===== src/rtl/axi_user_pkg.sv =====
// Shared definitions for the single-beat read sequencer: FSM encodings and defaults.
package axi_user_pkg;

    typedef enum logic [1:0] {
        ST_IDLE   = 2'd0,
        ST_CHECK  = 2'd1,
        ST_ISSUE  = 2'd2,
        ST_FINISH = 2'd3
    } rd_seq_state_e;

    localparam int unsigned ADDR_STEP_DEFAULT  = 4;
    localparam int unsigned FIFO_DEPTH_DEFAULT = 4;

endpackage


===== src/rtl/sync_fifo.sv =====
// Single-clock FIFO with a registered head-of-queue output (show-ahead).
module sync_fifo #(
    parameter int WIDTH = 32,
    parameter int DEPTH = 4
) (
    input  logic                     clk,
    input  logic                     rst_n,
    input  logic                     push,
    input  logic                     pop,
    input  logic [WIDTH-1:0]         din,
    output logic [WIDTH-1:0]         dout,
    output logic                     full,
    output logic                     empty,
    output logic [$clog2(DEPTH):0]   count
);

    localparam int PW = $clog2(DEPTH);

    logic [WIDTH-1:0] mem [DEPTH];
    logic [PW-1:0]    wr_ptr;
    logic [PW-1:0]    rd_ptr;
    logic [PW-1:0]    rd_ptr_n;
    logic [PW:0]      count_n;
    logic [WIDTH-1:0] dout_n;
    logic             push_ok;
    logic             pop_ok;

    assign full    = (count == (PW+1)'(DEPTH));
    assign empty   = (count == '0);
    // A push into a full FIFO is accepted only when the head leaves in the same cycle.
    assign push_ok = push && (!full || pop);
    assign pop_ok  = pop && !empty;

    always_comb begin
        rd_ptr_n = rd_ptr + PW'(pop_ok);
        count_n  = count + (PW+1)'(push_ok) - (PW+1)'(pop_ok);
        dout_n   = dout;
        if (count_n != '0) begin
            // The next head is either the word being written now or already in storage.
            if (push_ok && (wr_ptr == rd_ptr_n)) begin
                dout_n = din;
            end else begin
                dout_n = mem[rd_ptr_n];
            end
        end
    end

    always_ff @(posedge clk) begin
        if (push_ok) begin
            mem[wr_ptr] <= din;
        end
    end

    always_ff @(posedge clk or negedge rst_n) begin
        if (!rst_n) begin
            wr_ptr <= '0;
            rd_ptr <= '0;
            count  <= '0;
            dout   <= '0;
        end else begin
            if (push_ok) begin
                wr_ptr <= wr_ptr + PW'(1);
            end
            rd_ptr <= rd_ptr_n;
            count  <= count_n;
            dout   <= dout_n;
        end
    end

endmodule


===== src/rtl/axi4_lite_rd_seq.sv =====
// Issues num_words single-beat reads from base_addr and streams the returned data
// through a FIFO; reads are only issued while the FIFO has room for the result.
module axi4_lite_rd_seq
    import axi_user_pkg::*;
#(
    parameter int unsigned FIFO_DEPTH = FIFO_DEPTH_DEFAULT,
    parameter int unsigned ADDR_STEP  = ADDR_STEP_DEFAULT
) (
    input  logic                          m_aclk,
    input  logic                          m_arst_n,
    input  logic                          start,
    input  logic [31:0]                   base_addr,
    input  logic [15:0]                   num_words,
    output logic                          busy,
    output logic                          done,
    output logic [31:0]                   rd_addr,
    output logic                          rd_valid,
    input  logic [31:0]                   rd_data,
    input  logic                          rd_ready,
    output logic [31:0]                   out_data,
    output logic                          out_valid,
    input  logic                          out_ready,
    output rd_seq_state_e                 dbg_state,
    output logic [$clog2(FIFO_DEPTH):0]   dbg_fifo_count
);

    // Handshakes: rd_valid/rd_addr are registered and held until the engine returns a
    // one-cycle rd_ready (rd_data valid in that cycle); a stream beat transfers on the
    // rising edge where out_valid && out_ready are both high.

    rd_seq_state_e state, state_n;
    logic [31:0]   addr_r, addr_n;
    logic [15:0]   remaining_r, remaining_n;
    logic [31:0]   rd_addr_n;
    logic          rd_valid_n;
    logic          busy_n;
    logic          done_n;
    logic          fifo_push;
    logic          fifo_pop;
    logic          fifo_full;
    logic          fifo_empty;

    assign dbg_state = state;
    assign out_valid = !fifo_empty;
    assign fifo_pop  = out_valid && out_ready;

    always_comb begin
        state_n     = state;
        addr_n      = addr_r;
        remaining_n = remaining_r;
        rd_addr_n   = rd_addr;
        rd_valid_n  = rd_valid;
        busy_n      = busy;
        done_n      = 1'b0;
        fifo_push   = 1'b0;
        case (state)
            ST_IDLE: begin
                if (start) begin
                    addr_n      = base_addr;
                    remaining_n = num_words;
                    busy_n      = 1'b1;
                    state_n     = ST_CHECK;
                end
            end
            ST_CHECK: begin
                if (remaining_r == '0) begin
                    done_n  = 1'b1;
                    state_n = ST_FINISH;
                end else if (!fifo_full) begin
                    // One free slot guarantees the returning word has a place to land.
                    rd_valid_n = 1'b1;
                    rd_addr_n  = addr_r;
                    state_n    = ST_ISSUE;
                end
            end
            ST_ISSUE: begin
                if (rd_ready) begin
                    rd_valid_n  = 1'b0;
                    fifo_push   = 1'b1;
                    addr_n      = addr_r + ADDR_STEP;
                    remaining_n = remaining_r - 16'd1;
                    state_n     = ST_CHECK;
                end
            end
            ST_FINISH: begin
                busy_n  = 1'b0;
                state_n = ST_IDLE;
            end
            default: state_n = ST_IDLE;
        endcase
    end

    always_ff @(posedge m_aclk or negedge m_arst_n) begin
        if (!m_arst_n) begin
            state       <= ST_IDLE;
            addr_r      <= '0;
            remaining_r <= '0;
            rd_addr     <= '0;
            rd_valid    <= 1'b0;
            busy        <= 1'b0;
            done        <= 1'b0;
        end else begin
            state       <= state_n;
            addr_r      <= addr_n;
            remaining_r <= remaining_n;
            rd_addr     <= rd_addr_n;
            rd_valid    <= rd_valid_n;
            busy        <= busy_n;
            done        <= done_n;
        end
    end

    sync_fifo #(
        .WIDTH(32),
        .DEPTH(int'(FIFO_DEPTH))
    ) u_fifo (
        .clk   (m_aclk),
        .rst_n (m_arst_n),
        .push  (fifo_push),
        .pop   (fifo_pop),
        .din   (rd_data),
        .dout  (out_data),
        .full  (fifo_full),
        .empty (fifo_empty),
        .count (dbg_fifo_count)
    );

endmodule


===== config.mk =====
export PLATFORM = ihp-sg13g2
export DESIGN_NAME = axi4_lite_rd_seq
export DESIGN_NICKNAME = d
export VERILOG_FILES = /design/src/rtl/axi_user_pkg.sv /design/src/rtl/sync_fifo.sv /design/src/rtl/axi4_lite_rd_seq.sv
export SDC_FILE = /design/constraint.sdc
export NUM_CORES = 1
export LEC_CHECK = 0
export BUFFER_PORTS_ARGS = -buffer_cell sg13g2_buf_1
export CORE_MARGIN = 20
export CORE_UTILIZATION = 59
export DETAILED_ROUTE_END_ITERATION = 7
export MAX_ROUTING_LAYER = Metal4
export PLACE_DENSITY = 0.82
export SLEW_MARGIN = 25
export SYNTH_ARGS = -nofsm -noshare
export SYNTH_HDL_FRONTEND = slang
export SYNTH_SLANG_ARGS = --single-unit

===== constraint.sdc =====
create_clock -name m_aclk -period 1.6 [get_ports m_aclk]
set_input_delay 0.16 -clock m_aclk [delete_from_list [all_inputs] [get_ports m_aclk]]
set_output_delay 0.16 -clock m_aclk [all_outputs]
set_load 0.02 [all_outputs]

==> flow_summary.html, run 1 <==
<table>
<tr><th>Metric</th><th>Value</th></tr>
<tr><th colspan="2">Synthesis</th></tr>
<tr><td>Dominant cell type by area after synthesis</td><td>sg13g2_dfrbpq_1</td></tr>
<tr><td>Mean instance size in the synthesized netlist</td><td>22.47 µm²</td></tr>
<tr><td>Register bit total from synthesis</td><td>252</td></tr>
<tr><td>Top post-synthesis cells by area</td><td>sg13g2_dfrbpq_1 (50%), sg13g2_mux2_1 (26%), sg13g2_mux4_1 (4.8%), sg13g2_o21ai_1 (2.6%), sg13g2_buf_8 (2.5%)</td></tr>
<tr><td>Portion of the post-synthesis area used by sequential elements</td><td>49.90%</td></tr>
<tr><td>Mapped cell area</td><td>24740 µm²</td></tr>
<tr><td>Fraction of post-synthesis cell area in the top cell type by area</td><td>about 50%</td></tr>
<tr><td>Synthesized instance count</td><td>1101</td></tr>
<tr><td>Yosys warnings</td><td>1</td></tr>
<tr><td>Number of distinct library cells after synthesis</td><td>39</td></tr>
<tr><th colspan="2">Timing</th></tr>
<tr><td>Final sum of negative setup slack</td><td>0 ps</td></tr>
<tr><td>Actual transition at the worst max-transition pin</td><td>313.4 ps</td></tr>
<tr><td>Post-layout min period</td><td>1550 ps</td></tr>
<tr><td>RSZ-0062 raised after global routing</td><td>true</td></tr>
<tr><td>Setup-violating endpoint count in the final report</td><td>0</td></tr>
<tr><td>Final max-slew violation count</td><td>0</td></tr>
<tr><td>Final hold vios</td><td>0</td></tr>
<tr><td>Number of max-fanout violations in the final report</td><td>0</td></tr>
<tr><td>Max-slew headroom at the worst pin</td><td>between 80% and 90%</td></tr>
<tr><td>Period utilization</td><td>96.89%</td></tr>
<tr><td>Upper clock frequency limit</td><td>0.6450 GHz</td></tr>
<tr><td>Worst setup skew after layout</td><td>roughly 6 ps</td></tr>
<tr><th colspan="2">Worst setup path</th></tr>
<tr><td>Startpoint kind of the worst setup timing path</td><td>register</td></tr>
<tr><td>Data arrival at the endpoint of the critical path</td><td>1720 ps</td></tr>
<tr><td>Worst Setup Path Type</td><td>register to register</td></tr>
<tr><td>Capturing element type of the critical path</td><td>register</td></tr>
<tr><td>Startpoint of the worst-slack reg-to-reg timing path</td><td>u_fifo.count[1]$_DFF_PN0_</td></tr>
<tr><td>Critical path required time</td><td>between 1500 and 2000 ps</td></tr>
<tr><td>Worst Setup SP</td><td>u_fifo.count[1]$_DFF_PN0_</td></tr>
<tr><td>CP Max Fanout</td><td>8</td></tr>
<tr><th colspan="2">Power</th></tr>
<tr><td>Leakage power figure</td><td>984.0 nW</td></tr>
<tr><td>Power density over the cells</td><td>1001 nW/µm²</td></tr>
<tr><td>Peak supply drop</td><td>around 15000 µV</td></tr>
<tr><th colspan="2">Floorplanning</th></tr>
<tr><td>Die area</td><td>59910 µm²</td></tr>
<tr><td>Floorplan die width</td><td>between 200 and 250 µm</td></tr>
<tr><td>Vertical die dimension</td><td>244.8 µm</td></tr>
<tr><td>Number of tap cells added at floorplan</td><td>0</td></tr>
<tr><td>Core ar.</td><td>40970 µm²</td></tr>
<tr><td>Count of pins on the block boundary</td><td>158</td></tr>
<tr><td>Cell Rows</td><td>53</td></tr>
<tr><td>Initial core utilization</td><td>between 60 and 70%</td></tr>
<tr><th colspan="2">Drt</th></tr>
<tr><td>Average routed wire per standard cell</td><td>about 30 µm</td></tr>
<tr><td>Total Routed Length</td><td>45.54 mm</td></tr>
<tr><td>Count of antenna-violating nets left after detailed routing</td><td>0</td></tr>
<tr><td>Overall via count from detail_route</td><td>9497</td></tr>
<tr><td>Via-to-Cell Ratio</td><td>6.357</td></tr>
<tr><td>Number of iterations in the first detailed-routing pass</td><td>5</td></tr>
<tr><td>1st-iter DRT viols</td><td>557</td></tr>
<tr><td>Number of remaining DRC errors</td><td>0</td></tr>
<tr><th colspan="2">Clock tree</th></tr>
<tr><td>Clock-pin slew of the registers on the worst-case setup and hold paths</td><td>30 ps</td></tr>
<tr><td>CTS tree</td><td>done</td></tr>
<tr><td>CTS max path bufs</td><td>3</td></tr>
<tr><td>CTS H-tree lvls</td><td>3</td></tr>
<tr><td>Number of clock sinks</td><td>252</td></tr>
<tr><td>Worst-skew pair later-pin latency</td><td>290 ps</td></tr>
<tr><td>Inserted Clock Buffers</td><td>approximately 40</td></tr>
<tr><td>Root Buffer</td><td>sg13g2_buf_8</td></tr>
<tr><td>Number of buffers inserted for hold repair after clock tree synthesis</td><td>0</td></tr>
<tr><th colspan="2">Finish</th></tr>
<tr><td># diodes</td><td>0</td></tr>
<tr><td>Most used cells in the layout excluding fill and tap cells</td><td>sg13g2_mux2_1 (356), sg13g2_buf_1 (261), sg13g2_dfrbpq_1 (252), sg13g2_tiehi (128), sg13g2_o21ai_1 (70)</td></tr>
<tr><td>Final nets</td><td>1580</td></tr>
<tr><td>Most common cell after layout, fill and taps aside</td><td>sg13g2_mux2_1</td></tr>
<tr><td>Layout cell share with drive strength beyond 1</td><td>8.032%</td></tr>
<tr><td>Design Area, Final</td><td>around 29000 µm²</td></tr>
<tr><td>Area delta synth-&gt;final</td><td>16.22%</td></tr>
<tr><th colspan="2">GRT</th></tr>
<tr><td>Wire length of the first global-routing pass</td><td>about 70 mm</td></tr>
<tr><td>Maximum number of pins on one net before global-route repair</td><td>9</td></tr>
<tr><td>Vias in the first global route</td><td>between 9000 and 10000</td></tr>
<tr><td>Initial antenna violation count</td><td>0</td></tr>
<tr><td>Total track usage</td><td>13.78%</td></tr>
<tr><td>Overall overflow remaining after global route</td><td>0</td></tr>
<tr><th colspan="2">Placed design</th></tr>
<tr><td>HPWL after DPL</td><td>around 35 mm</td></tr>
<tr><td>Count of port buffers added during placement</td><td>~160</td></tr>
<tr><td>Placed cell area</td><td>roughly 27000 µm²</td></tr>
<tr><td>Weighted congestion at the end of routability-driven global placement</td><td>0.6111</td></tr>
<tr><th colspan="2">Worst hold path</th></tr>
<tr><td>Hold Crit Start</td><td>base_addr[10]</td></tr>
<tr><td>Worst hold path type</td><td>input port to register</td></tr>
<tr><th colspan="2">Flow run</th></tr>
<tr><td>Max-cap violations</td><td>0</td></tr>
<tr><th colspan="2">Status</th></tr>
<tr><td>Result of the run</td><td>complete, no violations</td></tr>
</table>
==> flip-flops by register name, indices dropped and copies added (netlist names) <==
signal         flops
addr_r            32
remaining_r       16
u_fifo.count       3
u_fifo.rd_ptr      2
rd_valid           1
dbg_state          2
done               1
u_fifo.mem       128
rd_addr           32
u_fifo.dout       32
u_fifo.wr_ptr      2
busy               1
==> stage by stage <==
step	setup WS, ps	util, %	power, mW	hold WS, ps	cells
2_1_floorplan	40.02	-	21.47	257.0	1228
3_3_place_gp	-12.02	65.78	23.11	292.7	1449
3_5_place_dp	-54.96	65.78	23.56	297.2	1449
4_1_cts	6.243	69.94	28.74	35.16	1492
5_1_grt	-15.74	70.19	30.03	32.53	1494
6_report	49.71	70.19	28.78	58.76	1494
==> final cells by class <==
class,count,area [µm²]
fill,1718,12210
multi-input combinational,716,10850
clock inverter,1,10.89
clock buffer,41,1664
sequential,252,12350
tie,128,929.0
timing repair buffer,322,2767
inverter,34,185.1
==> final timing paths <==
check | endpoint | depth (start not counted) | slack, ps
setup / recovery | u_fifo.dout[11]$_DFFE_PN0P_ | 9 | 50
hold / removal | addr_r[10]$_DFFE_PN0P_ | 3 | 60
setup reg to reg | u_fifo.dout[11]$_DFFE_PN0P_ | 9 | 50
hold reg to reg | addr_r[28]$_DFFE_PN0P_ | 2 | 310
max in group asynchronous | rd_addr[24]$_DFFE_PN0P_ | 3 | 780
min in group asynchronous | remaining_r[14]$_DFFE_PN0P_ | 2 | 390
==> kinds of logic after synthesis <==
logic type                synth area share, %
buffers and inverters                   6.234
muxes                                   30.88
xor gates and xnor gates               0.4107
other                                 0.02934
DFF                                     49.90
and+or+nand+nor                         6.990
AOI/OAI and AO/OA                       5.549
==> repair_timing <==
item                       CTS  global route
setup buffers                1             2
setup endpoints to repair   15            49
pin swaps                    1             1
gates resized for setup      2            17
==> power breakdown <==
part	switching, mW	internal (mW)
Sequential	1.43	12.6
Clock	1.83	3.32
Combinational	3.99	5.61
==> layer usage <==
metal,track usage (%),wire length (µm)
Metal2,25.83,24790
Metal3,15.05,19540
Metal4,0.1176,1222
Metal5,-,0
==> cells in the mapped netlist, drive strengths merged <==
master and instances:
a22oi 20, xor2 1, nor2b 7, nand3b 3, and4 5, mux2 356
nand2b 8, nand3 29, o21ai 70, and2 13, tiehi 1, or3 4
a21o 9, nor4 6, mux4 31, inv 34, nand4 14, or4 2
nor2 36, or2 4, xnor2 6, a21oi 33, nor3 19, buf 98
a221oi 7, dfrbpq 252, nand2 29, and3 4
==> critical path, stage by stage, from the launching register on <==
cell             delay, ps
sg13g2_dfrbpq_1        210
sg13g2_or3_1           170
sg13g2_nand2_1          50
sg13g2_buf_4           130
sg13g2_buf_1           140
sg13g2_buf_8           120
sg13g2_mux2_1          170
sg13g2_mux4_1          210
sg13g2_mux2_1          120
sg13g2_mux2_1          120
(Power assumes the default switching activity.)
==> run 2: changes to the inputs <==
Settings changed: GPL_TIMING_DRIVEN set to 0.
Clock period 1.6 ns to 1.7 ns, I/O delays scaled along.
==> run 2 against run 1 <==
  * Clock power is 5.4% lower
  * Maximum frequency down 5.5%
  * Sequential share of layout area fell by 1.8 points
  * Clock skew rose by 0.69 ps
  * Combinational power rose by 9%
  * Wire length is 17% higher
  * Die area unchanged
  * Clock-buffer cell count unchanged
  * Core utilization rose by 3.1 points
  * Critical endpoint is now u_fifo.dout[3]$_DFFE_PN0P_
  * Largest cell class unchanged
  * Highest routed layer unchanged
==> flow_summary.html, run 2 (same netlist as run 1, synthesis figures left out) <==
<table>
<tr><th>Metric</th><th>Value</th></tr>
<tr><th colspan="2">Floorplanning</th></tr>
<tr><td>Cell Rows</td><td>53</td></tr>
<tr><td>Number of tap cells added at floorplan</td><td>0</td></tr>
<tr><td>Core ar.</td><td>between 40000 and 50000 µm²</td></tr>
<tr><td>Die area</td><td>59910 µm²</td></tr>
<tr><td>Initial core utilization</td><td>60.39%</td></tr>
<tr><td>Floorplan die width</td><td>244.8 µm</td></tr>
<tr><td>Count of pins on the block boundary</td><td>158</td></tr>
<tr><td>Vertical die dimension</td><td>244.8 µm</td></tr>
<tr><th colspan="2">Worst setup path</th></tr>
<tr><td>Startpoint of the worst-slack reg-to-reg timing path</td><td>u_fifo.count[1]$_DFF_PN0_</td></tr>
<tr><td>Critical path required time</td><td>1880 ps</td></tr>
<tr><td>Worst Setup SP</td><td>u_fifo.count[1]$_DFF_PN0_</td></tr>
<tr><td>Capturing element type of the critical path</td><td>register</td></tr>
<tr><td>Critical register-to-register path endpoint</td><td>u_fifo.dout[3]$_DFFE_PN0P_</td></tr>
<tr><td>Startpoint kind of the worst setup timing path</td><td>register</td></tr>
<tr><td>Ordered list of cells on the worst path</td><td>buf_16 &gt; or3_1 &gt; nand2_2 &gt; buf_8 &gt; buf_2 &gt; buf_4 &gt; mux2_1 &gt; mux4_1 &gt; mux2_1 &gt; mux2_1</td></tr>
<tr><td>Depth of the worst register-to-register path</td><td>10</td></tr>
<tr><td>CP Max Fanout</td><td>8</td></tr>
<tr><td>Worst Setup Path Type</td><td>register to register</td></tr>
<tr><td>Data arrival at the endpoint of the critical path</td><td>~1800 ps</td></tr>
<tr><td>Slowest stage delay, CP</td><td>200 ps</td></tr>
<tr><td>Capture point of the worst path</td><td>u_fifo.dout[3]$_DFFE_PN0P_</td></tr>
<tr><td>CP dominant cell by count</td><td>sg13g2_mux2_1</td></tr>
<tr><td>Slowest CP cell</td><td>sg13g2_dfrbpq_2</td></tr>
<tr><td>Flop-to-flop setup slack</td><td>60 ps</td></tr>
<tr><th colspan="2">GRT</th></tr>
<tr><td>Initial antenna violation count</td><td>0</td></tr>
<tr><td>Total track usage</td><td>15.88%</td></tr>
<tr><td>Vias in the first global route</td><td>10280</td></tr>
<tr><td>Wire length of the first global-routing pass</td><td>78.10 mm</td></tr>
<tr><td>Overall overflow remaining after global route</td><td>0</td></tr>
<tr><td>Maximum number of pins on one net before global-route repair</td><td>9</td></tr>
<tr><th colspan="2">Finish</th></tr>
<tr><td># diodes</td><td>0</td></tr>
<tr><td>Layout cell share with drive strength beyond 1</td><td>11.34%</td></tr>
<tr><td>Design Area, Final</td><td>~30000 µm²</td></tr>
<tr><td>Most common cell after layout, fill and taps aside</td><td>sg13g2_mux2_1</td></tr>
<tr><td>Max reg flops</td><td>about 130</td></tr>
<tr><td>Register name with the most flops</td><td>u_fifo.mem</td></tr>
<tr><td>Most used cells in the layout excluding fill and tap cells</td><td>sg13g2_mux2_1 (356), sg13g2_buf_1 (252), sg13g2_dfrbpq_1 (248), sg13g2_tiehi (128), sg13g2_o21ai_1 (70)</td></tr>
<tr><td>Final nets</td><td>1620</td></tr>
<tr><td>Area delta synth-&gt;final</td><td>21.44%</td></tr>
<tr><th colspan="2">Clock tree</th></tr>
<tr><td>Worst-skew pair later-pin latency</td><td>300 ps</td></tr>
<tr><td>Number of clock sinks</td><td>about 250</td></tr>
<tr><td>Inserted Clock Buffers</td><td>41</td></tr>
<tr><td>CTS max path bufs</td><td>3</td></tr>
<tr><td>CTS tree</td><td>done</td></tr>
<tr><td>Root Buffer</td><td>sg13g2_buf_8</td></tr>
<tr><td>CTS H-tree lvls</td><td>3</td></tr>
<tr><td>Number of buffers inserted for hold repair after clock tree synthesis</td><td>0</td></tr>
<tr><td>Clock-pin slew of the registers on the worst-case setup and hold paths</td><td>30 ps</td></tr>
<tr><th colspan="2">Placed design</th></tr>
<tr><td>Weighted congestion at the end of routability-driven global placement</td><td>around 0.6</td></tr>
<tr><td>Count of port buffers added during placement</td><td>155</td></tr>
<tr><td>HPWL after DPL</td><td>around 40 mm</td></tr>
<tr><td>Placed cell area</td><td>27460 µm²</td></tr>
<tr><th colspan="2">Timing</th></tr>
<tr><td>Setup-violating endpoint count in the final report</td><td>0</td></tr>
<tr><td>Number of max-fanout violations in the final report</td><td>0</td></tr>
<tr><td>Period utilization</td><td>96.53%</td></tr>
<tr><td>Final max-slew violation count</td><td>0</td></tr>
<tr><td>Upper clock frequency limit</td><td>approximately 0.61 GHz</td></tr>
<tr><td>Final hold vios</td><td>0</td></tr>
<tr><td>Post-layout min period</td><td>~1600 ps</td></tr>
<tr><td>Actual transition at the worst max-transition pin</td><td>304.1 ps</td></tr>
<tr><td>Worst setup skew after layout</td><td>between 6 and 7 ps</td></tr>
<tr><td>Worst slack on hold paths</td><td>57.48 ps</td></tr>
<tr><td>Max-slew headroom at the worst pin</td><td>87.87%</td></tr>
<tr><th colspan="2">Drt</th></tr>
<tr><td>Overall via count from detail_route</td><td>10130</td></tr>
<tr><td>Total Routed Length</td><td>between 50 and 60 mm</td></tr>
<tr><td>Count of antenna-violating nets left after detailed routing</td><td>0</td></tr>
<tr><td>Number of remaining DRC errors</td><td>0</td></tr>
<tr><td>Via-to-Cell Ratio</td><td>6.604</td></tr>
<tr><td>Number of iterations in the first detailed-routing pass</td><td>5</td></tr>
<tr><td>Detail Route Metal3 WL</td><td>22.57 mm</td></tr>
<tr><td>Amount of wire on Metal4 after detailed routing</td><td>2.725 mm</td></tr>
<tr><td>1st-iter DRT viols</td><td>715</td></tr>
<tr><td>Metal2 routed wirelength after detailed routing</td><td>27.85 mm</td></tr>
<tr><td>Average routed wire per standard cell</td><td>34.64 µm</td></tr>
<tr><th colspan="2">Power</th></tr>
<tr><td>Power density over the cells</td><td>948.0 nW/µm²</td></tr>
<tr><td>Leakage power figure</td><td>953.7 nW</td></tr>
<tr><td>Peak supply drop</td><td>8972 µV</td></tr>
<tr><th colspan="2">Worst hold path</th></tr>
<tr><td>Worst hold path type</td><td>input port to register</td></tr>
<tr><th colspan="2">Status</th></tr>
<tr><td>Result of the run</td><td>complete, no violations</td></tr>
<tr><th colspan="2">Flow run</th></tr>
<tr><td>Max-cap violations</td><td>0</td></tr>
</table>
[run 2: cell types whose count changed in the layout (fill, tap and decap cells not counted), moves of 4 or more]
cell             change
sg13g2_buf_1         -9
sg13g2_buf_16       +12
sg13g2_buf_4         +6
sg13g2_buf_8        +30
sg13g2_dfrbpq_1      -4
sg13g2_dfrbpq_2      +4
[run 2: how the worst min path moves through the flow]
stage	startpoint	cells after the start	slack (ps)	endpoint
5_1_grt	base_addr[31]	3	30	addr_r[31]$_DFFE_PN0P_
2_1_floorplan	m_arst_n	0	270	addr_r[0]$_DFFE_PN0P_
6_report	base_addr[10]	3	60	addr_r[10]$_DFFE_PN0P_
4_1_cts	base_addr[31]	3	30	addr_r[31]$_DFFE_PN0P_
3_3_place_gp	rd_valid$_DFFE_PN0P_	2	290	rd_valid$_DFFE_PN0P_
3_5_place_dp	busy$_DFFE_PN0P_	2	290	busy$_DFFE_PN0P_
[run 2: power by group]
group | internal, mW | total (mW) | switching, mW
Sequential | 11.9 | 13.1 | 1.28
Clock | 3.13 | 4.87 | 1.74
Combinational | 6.07 | 10.5 | 4.40
[run 2: critical path, delay by kind of cell, from the launching register on]
kind / cells / cell delay (ps)
multiplexers: 4 / 650
buffers and inverters: 4 / 440
flip-flops: 1 / 200
AND/OR/NAND/NOR: 2 / 230
[run 2: layer usage]
| metal | up-vias | share of wire (%) | GRT usage [%] |
|---|---|---|---|
| Metal5 | - | 0 | - |
| Metal4 | 0 | 5.1 | 0.6762 |
| Metal3 | 396 | 42 | 17.47 |
| Metal2 | 4746 | 52 | 29.05 |
| Metal1 | 4988 | - | - |
[run 2: repair_timing]
action                                  in CTS  in global routing
gates resized for setup                     88                 37
endpoints found under the setup margin     152                134
pin swaps                                    6                  5
setup buffers                                9                  9
[run 2: metrics by stage]
| step | cells | power [mW] | TNS, ps | setup slack, ps | util [%] |
|---|---|---|---|---|---|
| final | 1534 | 28.48 | 0 | 58.99 | 73.34 |
| after global routing | 1534 | 29.60 | -32.79 | -20.00 | 73.34 |
| after CTS | 1526 | 28.14 | 0 | 0.1990 | 72.54 |
| after detailed placement | 1476 | 22.85 | -38990 | -760.1 | 67.03 |
| after floorplan | 1228 | 20.21 | 0 | 140.0 | - |
| after global placement | 1383 | 22.20 | -217920 | -1801 | 65.39 |
[run 2: cell type report]
type                       instances  area [µm²]
sequential                       252       12350
fill                            1573       10920
multi-input combinational        716       10850
timing repair buffer             266        2584
clock buffer                      41        1664
buffer                            96        1466
tie                              128       929.0
inverter                          34       186.9
clock inverter                     1       10.89
==> run 3: changes to the inputs <==
Settings changed: CELL_PAD_IN_SITES_DETAIL_PLACEMENT set to 1, CELL_PAD_IN_SITES_GLOBAL_PLACEMENT set to 1, CORE_UTILIZATION 59 to 50, PLACE_DENSITY 0.82 to not set, PLACE_DENSITY_LB_ADDON set to 0.1.
Clock period 1.7 ns to 1.75 ns, I/O delays scaled along.
==> run 3 against run 2 <==
  * Total power fell by 2.9%
  * Clock power decreased by 2%
  * Worst setup slack better by 8.8 ps
  * Wire length increased by 8.1%
  * Sequential power is 3% lower
  * Final cell count rose by 0.46%
  * Hold slack worse by 12 ps
  * Maximum frequency decreased by 2.5%
  * Clock-buffer cell count did not move
  * Clock skew rose by 0.78 ps
==> flow_summary.html, run 3 (same netlist as run 1, synthesis figures left out) <==
<table>
<tr><th>Metric</th><th>Value</th></tr>
<tr><th colspan="2">Status</th></tr>
<tr><td>Result of the run</td><td>complete, no violations</td></tr>
<tr><th colspan="2">Floorplanning</th></tr>
<tr><td>Number of tap cells added at floorplan</td><td>0</td></tr>
<tr><td>Die area</td><td>just under 70000 µm²</td></tr>
<tr><td>Cell Rows</td><td>58</td></tr>
<tr><td>Floorplan die width</td><td>262.4 µm</td></tr>
<tr><td>Count of pins on the block boundary</td><td>between 150 and 200</td></tr>
<tr><td>Vertical die dimension</td><td>262.4 µm</td></tr>
<tr><td>Core ar.</td><td>~49000 µm²</td></tr>
<tr><td>Initial core utilization</td><td>50.77%</td></tr>
<tr><th colspan="2">GRT</th></tr>
<tr><td>Vias in the first global route</td><td>10720</td></tr>
<tr><td>Total track usage</td><td>15.02%</td></tr>
<tr><td>Wire length of the first global-routing pass</td><td>85.49 mm</td></tr>
<tr><td>Initial antenna violation count</td><td>0</td></tr>
<tr><td>Overall overflow remaining after global route</td><td>0</td></tr>
<tr><td>Maximum number of pins on one net before global-route repair</td><td>9</td></tr>
<tr><th colspan="2">Finish</th></tr>
<tr><td>Share of the core filled with cells</td><td>61.45%</td></tr>
<tr><td>Post-route non-filler standard cell count</td><td>1541</td></tr>
<tr><td>Register name with the most flops</td><td>u_fifo.mem</td></tr>
<tr><td>Area delta synth-&gt;final</td><td>21.03%</td></tr>
<tr><td>Storage cell area</td><td>12350 µm²</td></tr>
<tr><td>Area of the multi-input gates</td><td>10860 µm²</td></tr>
<tr><td>Layout cell share with drive strength beyond 1</td><td>between 10% and 20%</td></tr>
<tr><td>Final nets</td><td>1627</td></tr>
<tr><td>Most used cells in the layout excluding fill and tap cells</td><td>sg13g2_mux2_1 (356), sg13g2_buf_1 (255), sg13g2_dfrbpq_1 (248), sg13g2_tiehi (128), sg13g2_o21ai_1 (70)</td></tr>
<tr><td># diodes</td><td>0</td></tr>
<tr><td>Max reg flops</td><td>128</td></tr>
<tr><td>FILL cells</td><td>2877</td></tr>
<tr><td>Most common cell after layout, fill and taps aside</td><td>sg13g2_mux2_1</td></tr>
<tr><th colspan="2">Timing</th></tr>
<tr><td>Final max-slew violation count</td><td>0</td></tr>
<tr><td>Post-layout min period</td><td>around 1700 ps</td></tr>
<tr><td>Number of max-fanout violations in the final report</td><td>0</td></tr>
<tr><td>Period utilization</td><td>96.13%</td></tr>
<tr><td>Worst setup skew after layout</td><td>7.500 ps</td></tr>
<tr><td>Max-slew headroom at the worst pin</td><td>87.47%</td></tr>
<tr><td>Upper clock frequency limit</td><td>0.5944 GHz</td></tr>
<tr><td>Setup-violating endpoint count in the final report</td><td>0</td></tr>
<tr><td>Actual transition at the worst max-transition pin</td><td>around 310 ps</td></tr>
<tr><td>Final hold vios</td><td>0</td></tr>
<tr><th colspan="2">Drt</th></tr>
<tr><td>Detail Route Metal3 WL</td><td>24.98 mm</td></tr>
<tr><td>Overall via count from detail_route</td><td>9878</td></tr>
<tr><td>1st-iter DRT viols</td><td>611</td></tr>
<tr><td>Average routed wire per standard cell</td><td>37.29 µm</td></tr>
<tr><td>Number of iterations in the first detailed-routing pass</td><td>5</td></tr>
<tr><td>Amount of wire on Metal4 after detailed routing</td><td>1.483 mm</td></tr>
<tr><td>Metal2 routed wirelength after detailed routing</td><td>about 31 mm</td></tr>
<tr><td>Number of remaining DRC errors</td><td>0</td></tr>
<tr><td>Via-to-Cell Ratio</td><td>6.410</td></tr>
<tr><td>Count of antenna-violating nets left after detailed routing</td><td>0</td></tr>
<tr><td>Total Routed Length</td><td>between 50 and 60 mm</td></tr>
<tr><th colspan="2">Clock tree</th></tr>
<tr><td>CTS max path bufs</td><td>3</td></tr>
<tr><td>CTS H-tree lvls</td><td>3</td></tr>
<tr><td>Inserted Clock Buffers</td><td>41</td></tr>
<tr><td>CTS tree</td><td>done</td></tr>
<tr><td>Root Buffer</td><td>sg13g2_buf_8</td></tr>
<tr><td>Worst-skew pair later-pin latency</td><td>300 ps</td></tr>
<tr><td>Number of clock sinks</td><td>roughly 250</td></tr>
<tr><td>Clock-pin slew of the registers on the worst-case setup and hold paths</td><td>30 ps</td></tr>
<tr><th colspan="2">Worst setup path</th></tr>
<tr><td>Slowest stage delay, CP</td><td>around 300 ps</td></tr>
<tr><td>Capturing element type of the critical path</td><td>register</td></tr>
<tr><td>Data arrival at the endpoint of the critical path</td><td>1860 ps</td></tr>
<tr><td>Ordered list of cells on the worst path</td><td>buf_1 &gt; buf_1 &gt; buf_2 &gt; buf_2 &gt; buf_2 &gt; mux4_1 &gt; mux2_1 &gt; mux2_1</td></tr>
<tr><td>Worst Setup SP</td><td>u_fifo.rd_ptr[0]$_DFF_PN0_</td></tr>
<tr><td>Critical path required time</td><td>1930 ps</td></tr>
<tr><td>Startpoint kind of the worst setup timing path</td><td>register</td></tr>
<tr><td>Worst Setup Path Type</td><td>register to register</td></tr>
<tr><td>Bufs and invs on worst path</td><td>5</td></tr>
<tr><td>Dominant delay contributor by cell family on the critical path</td><td>buffers and inverters</td></tr>
<tr><td>Slowest CP cell</td><td>sg13g2_mux4_1</td></tr>
<tr><td>Flop-to-flop setup slack</td><td>roughly 68 ps</td></tr>
<tr><td>CP Max Fanout</td><td>8</td></tr>
<tr><td>Startpoint of the worst-slack reg-to-reg timing path</td><td>u_fifo.rd_ptr[0]$_DFF_PN0_</td></tr>
<tr><td>Critical register-to-register path endpoint</td><td>u_fifo.dout[2]$_DFFE_PN0P_</td></tr>
<tr><td>Depth of the worst register-to-register path</td><td>8</td></tr>
<tr><td>CP dominant cell by count</td><td>sg13g2_buf_2</td></tr>
<tr><th colspan="2">Placed design</th></tr>
<tr><td>Number of placed instances, taps included</td><td>1475</td></tr>
<tr><td>Weighted congestion at the end of routability-driven global placement</td><td>0.6157</td></tr>
<tr><td>HPWL after DPL</td><td>43.13 mm</td></tr>
<tr><td>Count of port buffers added during placement</td><td>155</td></tr>
<tr><th colspan="2">Worst hold path</th></tr>
<tr><td>Worst hold path type</td><td>input port to register</td></tr>
<tr><td>End of the worst hold path</td><td>addr_r[25]$_DFFE_PN0P_</td></tr>
<tr><td>Min-Delay Path Depth</td><td>3</td></tr>
<tr><td>Hold Crit Start</td><td>base_addr[25]</td></tr>
<tr><th colspan="2">Power</th></tr>
<tr><td>Leakage power figure</td><td>approximately 1300 nW</td></tr>
<tr><td>Power density over the cells</td><td>923.2 nW/µm²</td></tr>
<tr><td>Total power of the final layout</td><td>27.64 mW</td></tr>
<tr><td>Peak supply drop</td><td>13970 µV</td></tr>
<tr><th colspan="2">Flow run</th></tr>
<tr><td>Max-cap violations</td><td>0</td></tr>
</table>
## run 3: cell types whose count changed in the layout (fill, tap and decap cells not counted)
cell and change:
sg13g2_a21oi_2 +1, sg13g2_buf_2 +13, sg13g2_buf_1 +3, sg13g2_buf_8 +1, sg13g2_a21oi_1 -1, sg13g2_buf_16 -4
sg13g2_buf_4 -6
## run 3: how the worst max path moves through the flow
stage / end / slack, ps / cells after the start
5_1_grt: rd_addr[3]$_DFFE_PN0P_ / -4 / 11
3_5_place_dp: u_fifo.dout[17]$_DFFE_PN0P_ / -770 / 14
2_1_floorplan: u_fifo.dout[0]$_DFFE_PN0P_ / 190 / 11
4_1_cts: u_fifo.mem[0][25]$_DFFE_PP_ / 8 / 11
6_report: u_fifo.dout[2]$_DFFE_PN0P_ / 70 / 8
3_3_place_gp: u_fifo.dout[13]$_DFFE_PN0P_ / -1820 / 1
## run 3: power breakdown
group / internal, mW / switching, mW
clock: 3.04 / 1.74
combinational: 5.80 / 4.33
sequential: 11.5 / 1.21
total: 20.4 / 7.28
## run 3: cell type report
class | count | share of cell area, %
flip-flops and latches | 252 | 41.25
multi-input cells | 716 | 36.25
repair buffers | 273 | 8.380
clock buffers | 41 | 5.557
plain buffers | 96 | 4.793
tie cells | 128 | 3.102
inverters | 34 | 0.6241
clock inverters | 1 | 0.03636
## run 3: routing by layer
layer / vias to the layer above / global-route usage [%] / share of wire (%)
Metal1: 5007 / - / -
Metal5: - / - / 0
Metal3: 180 / 16.66 / 43
Metal2: 4691 / 27.71 / 54
Metal4: 0 / 0.2327 / 2.6
## run 3: metrics by stage
step                area (µm²)  hold WS [ps]  setup slack (ps)  setup TNS (ps)
floorplan                25660         272.0             190.0               0
global placement         26790         288.3             -1817         -219870
detailed placement       27450         293.8            -773.0          -40710
CTS                      29650         21.99             7.809               0
global route             29940         28.03            -4.278          -10.74
finish                   29940         45.37             67.75               0
## run 3: worst min-delay path, delay by kind of cell
kind,cells,cell delay [ps]
buffers and inverters,2,80
AOI/OAI and AO/OA,1,60
## run 3: repair_timing
| action | 4_1_cts | 5_1_grt |
|---|---|---|
| gates resized for setup | 80 | 32 |
| hold endpoints to repair | 0 | 0 |
| pin swaps | 7 | 6 |
| setup buffers | 13 | 13 |
| endpoints found under the setup margin | 153 | 128 |
| cloned | 0 | 0 |
| hold buffers | 0 | 0 |
